## src/rtl/fetch_queue_if.sv

```systemverilog
// Core/memory-side signal bundle of the instruction prefetch queue.
// The master modport is the queue itself; the slave side is the core plus memory.
interface fetch_queue_if #(
    parameter int ADDR_W = 16,
    parameter int DATA_W = 16,
    parameter int DEPTH  = 4
);
    logic                    o_mem_req;
    logic [ADDR_W-1:0]       o_mem_addr;
    logic                    i_mem_ack;
    logic                    i_mem_rvalid;
    logic [DATA_W-1:0]       i_mem_rdata;
    logic                    o_inst_valid;
    logic [DATA_W-1:0]       o_inst;
    logic [ADDR_W-1:0]       o_inst_pc;
    logic                    i_inst_ready;
    logic                    i_redirect;
    logic [ADDR_W-1:0]       i_redirect_pc;
    logic [$clog2(DEPTH):0]  o_count;

    modport master (
        output o_mem_req, o_mem_addr, o_inst_valid, o_inst, o_inst_pc, o_count,
        input  i_mem_ack, i_mem_rvalid, i_mem_rdata, i_inst_ready, i_redirect, i_redirect_pc
    );

    modport slave (
        input  o_mem_req, o_mem_addr, o_inst_valid, o_inst, o_inst_pc, o_count,
        output i_mem_ack, i_mem_rvalid, i_mem_rdata, i_inst_ready, i_redirect, i_redirect_pc
    );
endinterface

```

## src/rtl/fetch_fifo.sv

```systemverilog
// Synchronous FIFO with a registered head output; flush beats push and pop.
module fetch_fifo #(
    parameter int DEPTH = 4,
    parameter int WIDTH = 32
) (
    input  logic                   i_clk,
    input  logic                   i_rst_n,
    input  logic                   push,
    input  logic                   pop,
    input  logic                   flush,
    input  logic [WIDTH-1:0]       wdata,
    output logic [WIDTH-1:0]       rdata,
    output logic [$clog2(DEPTH):0] count,
    output logic                   full,
    output logic                   empty
);
    localparam int PW = $clog2(DEPTH);

    logic [WIDTH-1:0] mem [DEPTH];
    logic [PW-1:0]    wr_ptr;
    logic [PW-1:0]    rd_ptr;
    logic             do_push;
    logic             do_pop;

    assign empty   = (count == '0);
    assign full    = (count == (PW+1)'(DEPTH));
    assign do_pop  = pop && !empty;
    assign do_push = push && !full;

    always_ff @(posedge i_clk) begin
        if (do_push && !flush) mem[wr_ptr] <= wdata;
    end

    always_ff @(posedge i_clk) begin
        if (!i_rst_n || flush) begin
            wr_ptr <= '0;
            rd_ptr <= '0;
            count  <= '0;
            rdata  <= '0;
        end else begin
            if (do_push) wr_ptr <= wr_ptr + 1'b1;
            if (do_pop)  rd_ptr <= rd_ptr + 1'b1;
            count <= count + (PW+1)'(do_push) - (PW+1)'(do_pop);
            // The head register must track whichever entry becomes the head next cycle.
            if (do_push && (empty || (do_pop && count == (PW+1)'(1))))
                rdata <= wdata;
            else if (do_pop && count > (PW+1)'(1))
                rdata <= mem[rd_ptr + 1'b1];
        end
    end
endmodule

```

## src/rtl/fetch_queue.sv

```systemverilog
// Instruction prefetch unit: credit-limited fetch issue, in-order response buffering,
// and redirect flush with discard of responses still in flight.
module fetch_queue #(
    parameter int              ADDR_W   = 16,
    parameter int              DATA_W   = 16,
    parameter int              DEPTH    = 4,
    parameter logic [ADDR_W-1:0] RESET_PC = '0
) (
    input logic           i_clk,
    input logic           i_rst_n,
    fetch_queue_if.master bus
);
    localparam int CW = $clog2(DEPTH) + 1;

    logic [ADDR_W-1:0]        fetch_pc;
    logic [ADDR_W-1:0]        tail_pc;
    logic [CW-1:0]            pending;
    logic [CW-1:0]            pending_next;
    logic [CW-1:0]            discard;
    logic [CW-1:0]            count;
    logic [CW:0]              in_use;
    logic                     issue;
    logic                     drop;
    logic                     push;
    logic                     pop;
    logic                     fifo_full;
    logic                     fifo_empty;
    logic [DATA_W+ADDR_W-1:0] head;

    assign in_use           = {1'b0, count} + {1'b0, pending};
    assign bus.o_mem_req    = i_rst_n && (in_use < (CW+1)'(DEPTH)) && !bus.i_redirect;
    assign bus.o_mem_addr   = fetch_pc;
    assign issue            = bus.o_mem_req && bus.i_mem_ack;
    assign drop             = bus.i_mem_rvalid && (discard != '0);
    assign push             = bus.i_mem_rvalid && !drop && !bus.i_redirect;
    assign pop              = bus.i_inst_ready && !bus.i_redirect;
    assign pending_next     = pending + CW'(issue) - CW'(bus.i_mem_rvalid);

    assign bus.o_inst_valid = !fifo_empty;
    assign bus.o_inst       = head[DATA_W+ADDR_W-1:ADDR_W];
    assign bus.o_inst_pc    = head[ADDR_W-1:0];
    assign bus.o_count      = count;

    fetch_fifo #(
        .DEPTH (DEPTH),
        .WIDTH (DATA_W + ADDR_W)
    ) u_fifo (
        .i_clk   (i_clk),
        .i_rst_n (i_rst_n),
        .push    (push),
        .pop     (pop),
        .flush   (bus.i_redirect),
        .wdata   ({bus.i_mem_rdata, tail_pc}),
        .rdata   (head),
        .count   (count),
        .full    (fifo_full),
        .empty   (fifo_empty)
    );

    always_ff @(posedge i_clk) begin
        if (!i_rst_n) begin
            fetch_pc <= RESET_PC;
            tail_pc  <= RESET_PC;
            pending  <= '0;
            discard  <= '0;
        end else begin
            pending <= pending_next;
            if (bus.i_redirect) begin
                // Everything still outstanding after this cycle belongs to the old stream.
                discard  <= pending_next;
                fetch_pc <= bus.i_redirect_pc;
                tail_pc  <= bus.i_redirect_pc;
            end else begin
                if (drop)  discard  <= discard - 1'b1;
                if (issue) fetch_pc <= fetch_pc + 1'b1;
                if (push)  tail_pc  <= tail_pc + 1'b1;
            end
        end
    end

    always_ff @(posedge i_clk) begin
        if (i_rst_n) assert (!(bus.i_mem_rvalid && fifo_full));
    end
endmodule

```

## src/flat_wrapper.sv

```systemverilog
// flat-port wrapper written by rule: the top's interface ports become plain ports
module fetch_queue_flat 
#(
    parameter int              ADDR_W   = 16,
    parameter int              DATA_W   = 16,
    parameter int              DEPTH    = 4,
    parameter logic [ADDR_W-1:0] RESET_PC = '0
)
  (i_clk, i_rst_n, bus_o_mem_req, bus_o_mem_addr, bus_o_inst_valid, bus_o_inst, bus_o_inst_pc, bus_o_count, bus_i_mem_ack, bus_i_mem_rvalid, bus_i_mem_rdata, bus_i_inst_ready, bus_i_redirect, bus_i_redirect_pc);
  fetch_queue_if #(.ADDR_W(ADDR_W), .DATA_W(DATA_W), .DEPTH(DEPTH)) bus_i ();
  input logic i_clk;
  input logic i_rst_n;
  output wire logic [$bits(bus_i.o_mem_req)-1:0] bus_o_mem_req;
  output wire logic [$bits(bus_i.o_mem_addr)-1:0] bus_o_mem_addr;
  output wire logic [$bits(bus_i.o_inst_valid)-1:0] bus_o_inst_valid;
  output wire logic [$bits(bus_i.o_inst)-1:0] bus_o_inst;
  output wire logic [$bits(bus_i.o_inst_pc)-1:0] bus_o_inst_pc;
  output wire logic [$bits(bus_i.o_count)-1:0] bus_o_count;
  input wire logic [$bits(bus_i.i_mem_ack)-1:0] bus_i_mem_ack;
  input wire logic [$bits(bus_i.i_mem_rvalid)-1:0] bus_i_mem_rvalid;
  input wire logic [$bits(bus_i.i_mem_rdata)-1:0] bus_i_mem_rdata;
  input wire logic [$bits(bus_i.i_inst_ready)-1:0] bus_i_inst_ready;
  input wire logic [$bits(bus_i.i_redirect)-1:0] bus_i_redirect;
  input wire logic [$bits(bus_i.i_redirect_pc)-1:0] bus_i_redirect_pc;
  assign bus_o_mem_req = bus_i.o_mem_req;
  assign bus_o_mem_addr = bus_i.o_mem_addr;
  assign bus_o_inst_valid = bus_i.o_inst_valid;
  assign bus_o_inst = bus_i.o_inst;
  assign bus_o_inst_pc = bus_i.o_inst_pc;
  assign bus_o_count = bus_i.o_count;
  assign bus_i.i_mem_ack = bus_i_mem_ack;
  assign bus_i.i_mem_rvalid = bus_i_mem_rvalid;
  assign bus_i.i_mem_rdata = bus_i_mem_rdata;
  assign bus_i.i_inst_ready = bus_i_inst_ready;
  assign bus_i.i_redirect = bus_i_redirect;
  assign bus_i.i_redirect_pc = bus_i_redirect_pc;
  fetch_queue #(.ADDR_W(ADDR_W), .DATA_W(DATA_W), .DEPTH(DEPTH), .RESET_PC(RESET_PC)) u_core (.i_clk(i_clk), .i_rst_n(i_rst_n), .bus(bus_i));
endmodule
```

## config.mk

```make
export PLATFORM = asap7
export DESIGN_NAME = fetch_queue_flat
export DESIGN_NICKNAME = d
export VERILOG_FILES = /design/src/rtl/fetch_queue_if.sv /design/src/rtl/fetch_fifo.sv /design/src/rtl/fetch_queue.sv /design/src/flat_wrapper.sv
export SDC_FILE = /design/constraint.sdc
export NUM_CORES = 1
export LEC_CHECK = 0
export BUFFER_PORTS_ARGS = -buffer_cell BUFx3_ASAP7_75t_R
export CAP_MARGIN = 0
export CORE_ASPECT_RATIO = 2
export CORE_MARGIN = 1
export CORE_UTILIZATION = 50
export CORNER = WC
export CTS_CLUSTER_DIAMETER = 10
export DETAILED_ROUTE_END_ITERATION = 8
export PLACE_DENSITY = 0.7
export SLEW_MARGIN = 10
export SYNTH_ARGS = -nofsm -noshare
export SYNTH_HDL_FRONTEND = slang
export SYNTH_SLANG_ARGS = --single-unit
```

## constraint.sdc

```tcl
# times in ps, capacitances in fF
create_clock -name i_clk -period 1010 [get_ports i_clk]
set_clock_uncertainty 10 [all_clocks]
set_input_delay 151.5 -clock i_clk [delete_from_list [all_inputs] [get_ports i_clk]]
set_output_delay 151.5 -clock i_clk [all_outputs]
set_load 2 [all_outputs]
```

==> metrics.md <==
| Metric | Value |
|---|---|
| Status | `finished clean` |
| Area grow syn2layout | `8.02%` |
| DRC Markers | `0` |
| Fillcell total | `between 1500 and 2000` |
| Synth Register Bits | `a little over 200` |
| Number of nets in the layout | `about 1200` |
| Worst min-delay path class | `input pin to flip-flop` |
| WL per Instance | `~2.1 um` |
| Hold_buf cts | `0` |
| Final slew viol count | `0` |
| WL final | `around 2800 um` |
| Max-slew headroom | `0.182` |
| Vias in the first global route | `about 9100` |
| H-tree levels | `1` |
| Row cnt | `89` |
| Final Setup Violations | `0` |
| Via density | `about 7` |
| Syn Nets | `1186` |
| Peak supply drop | `around 1.3 mV` |
| Most frequent cells in the layout | `204 x DFFHQNx1, 168 x NAND2x1, 143 x INVx1` |
| ANT cells | `0` |
| Ports | `a little over 90` |
| CTS Buffer Depth | `3` |
| F_max | `1400 MHz` |
| Share of cells above drive strength 1 | `0.385` |
| Post-CTS resize count | `0` |
| PD cells | `~3300 mW/mm2` |
| Crit Reg-Reg Startpoint | `u_core.discard[0]` |
| Min Tclk post-route | `around 710 ps` |
| Dpl hpwl | `1980 um` |
| Synth warn | `1` |
| Die area | `about 370 um2` |
| Worst Max-Slew Pin Slew | `roughly 260 ps` |
| Mapped Cells | `about 1100` |
| First-pass GRT wire length | `between 4000 and 5000 um` |
| Number of max-cap violations | `0` |
| Clk sinks | `205` |
| All-Layer GR Usage | `0.0928` |
| WP data arrival | `approximately 550 ps` |
| Top_reg_cell synth | `DFFHQNx1` |
| Avg Synthesized Cell Area | `0.127 um2` |
| Reg2reg end | `u_core.u_fifo.mem[0][20]` |
| WS Path Type | `input pin to primary output` |
| Register area | `around 60 um2` |
| Die Y | `about 26 um` |
| Hold_sp | `bus_i_redirect_pc[11]` |
| Hold Path End | `u_core.bus.o_mem_addr[11]` |
| Multi-input logic area | `slightly above 70 um2` |
| R2R setup slack | `357 ps` |
| Slowest stage delay, CP | `around 92 ps` |
| Worst EP required | `~850 ps` |
| Most numerous cell on the critical path | `BUFx3` |
| FFs w/ async S/R, synth | `0` |
| Final period util | `0.707` |
| Post-Syn Area | `~150 um2` |
| Core Area | `between 200 and 300 um2` |
| CTS Buf Count | `12` |
| Worst skew pair latency | `approximately 110 ps` |
| Number of unique standard cell types used by synthesis | `between 40 and 50` |
| CTS clk-pin slew, worst paths | `28 ps` |
| Die W | `roughly 14 um` |
| Leakage | `around 2100 nW` |
| Placed Cells | `~1300` |
| CP bufs+invs | `4` |
| Worst R2R Path Depth | `6` |
| Worst-path fanout max | `41` |
| Seq/Total Area, Yosys | `0.410` |
| Unrepaired setup endpoints after global routing | `no` |
| Critical path startpoint | `bus_i_redirect` |
| Root buf cell | `BUFx8` |
| DRT Pass-1 Iters | `4` |
| IO buf count | `90` |
| CP endpoint kind | `primary output` |
| Number of DRC markers in iteration 0 | `190` |
| Post-CTS Setup Bufs | `0` |
| DR vias | `9590` |
| Endpoints failing hold | `0` |
| Ordered cell list for the critical path | `BUFx3, INVx1, BUFx2, AND2x2, AND3x1, BUFx3` |
| Final Non-Filler Cells | `roughly 1400` |
| Hold path depth | `3` |
| Post-route ant nets | `0` |
| Setup tns final | `0 ps` |
| Largest net degree at the start of global routing | `slightly below 50` |
| Most common cell after layout, fill and taps aside | `DFFHQNx1` |
| CTS tree | `built` |
| CP max stage cell | `AND2x2` |
| Initial core utilization | `0.504` |
| GPL Wtd Cong | `approximately 0.54` |
| Crit start category | `input pin` |
| Total gr overflow | `0` |
| CP delay by family, top | `buffers and inverters` |
-- worst max-delay path by stage --
stage / cells past startpoint / end
3_5_place_dp: 7 / u_core.u_fifo.mem[0][20]
5_1_grt: 6 / bus_o_mem_req
6_report: 6 / bus_o_mem_req
4_1_cts: 6 / bus_o_mem_req
2_1_floorplan: 11 / u_core.u_fifo.count[2]
3_3_place_gp: 7 / u_core.u_fifo.mem[0][20]
-- power breakdown --
group	total, W	internal [W]	switching (W)	leakage (nW)
sequential	0.000263	0.000244	0.0000179	597
clock	0.000143	0.0000785	0.0000640	104
combinational	0.000107	0.0000604	0.0000454	1420
-- final cells by class --
class	count	area share
Multi-Input combinational cell	711	0.459
Inverter	144	0.0401
Clock buffer	19	0.0307
Timing Repair Buffer	101	0.0564
Tap cell	178	0.0330
Clock inverter	1	0.000463
Sequential cell	205	0.380
-- layer usage --
layer  up-vias  GRT usage  wire length, um
M5           0     0.0169               62
M2        5303      0.185              983
M3         356      0.223             1600
M1        3867          -                -
M7           -          0                0
M6           0          0                0
M4          64     0.0188              182
-- cells in the mapped netlist (2+ instances only) --
library cell	number	area, um2
AND2x2	62	5.42
AND3x1	18	1.57
AND4x1	6	0.612
AND5x1	3	0.350
AO21x1	78	6.82
AO221x1	2	0.292
AO222x2	2	0.350
AO22x1	6	0.787
AO31x2	3	0.700
AO32x1	9	1.05
AOI211x1	4	0.700
AOI21x1	5	0.583
BUFx2	53	3.86
BUFx3	21	1.84
BUFx4f	4	0.467
BUFx6f	8	1.17
DFFHQNx1	205	59.8
FAx1	2	0.408
INVx1	144	6.30
NAND2x1	168	14.7
NAND3x1	5	0.802
NAND3x2	2	0.583
NOR2x1	19	1.66
NOR3x1	2	0.321
OA211x2	99	11.5
OA21x2	133	13.6
OAI21x1	8	0.933
OR2x2	6	0.525
OR3x1	36	3.15
OR4x1	3	0.306
OR4x2	2	0.233
OR5x1	3	0.350
XNOR2x1	2	0.350
XNOR2x2	14	2.25
-- registers in the layout, summed over array words and instances, names as in the netlist --
name                   count
u_core.bus.o_mem_addr     16
u_core.u_fifo.rdata       32
u_core.u_fifo.wr_ptr       2
u_core.tail_pc            16
u_core.u_fifo.rd_ptr       2
u_core.pending             3
u_core.discard             3
u_core.u_fifo.count        3
u_core.u_fifo.mem        128
-- tightest hold or removal path, delay by kind of cell --
kind                   cells  cell delay (ps)
AND/OR/NAND/NOR            1               15
AO/OA/AOI/OAI              1               14
buffers and inverters      1               23
-- per-stage QoR --
| stage | total power (W) | area (um2) | setup WS [ps] | util | hold WS [ps] |
|---|---|---|---|---|---|
| global route | 0.000526 | 157 | 278 | 0.544 | 56.4 |
| floorplan | 0.000362 | 146 | 379 | - | 84.2 |
| finish | 0.000513 | 157 | 296 | 0.544 | 59.0 |
| CTS | 0.000514 | 157 | 295 | 0.544 | 57.1 |
| global placement | 0.000375 | 153 | 266 | 0.527 | 86.1 |
| detailed placement | 0.000376 | 153 | 260 | 0.527 | 86.1 |
-- logic make-up after synthesis --
kind of cell / Yosys count / synth area share
buf+inv: 230 / 0.0935
xor+xnor: 17 / 0.0189
fa+ha+maj: 2 / 0.00280
flops: 205 / 0.410
simple gates: 341 / 0.216
compound gates: 351 / 0.259
Note: power is estimated with default switching activity, not from simulation.
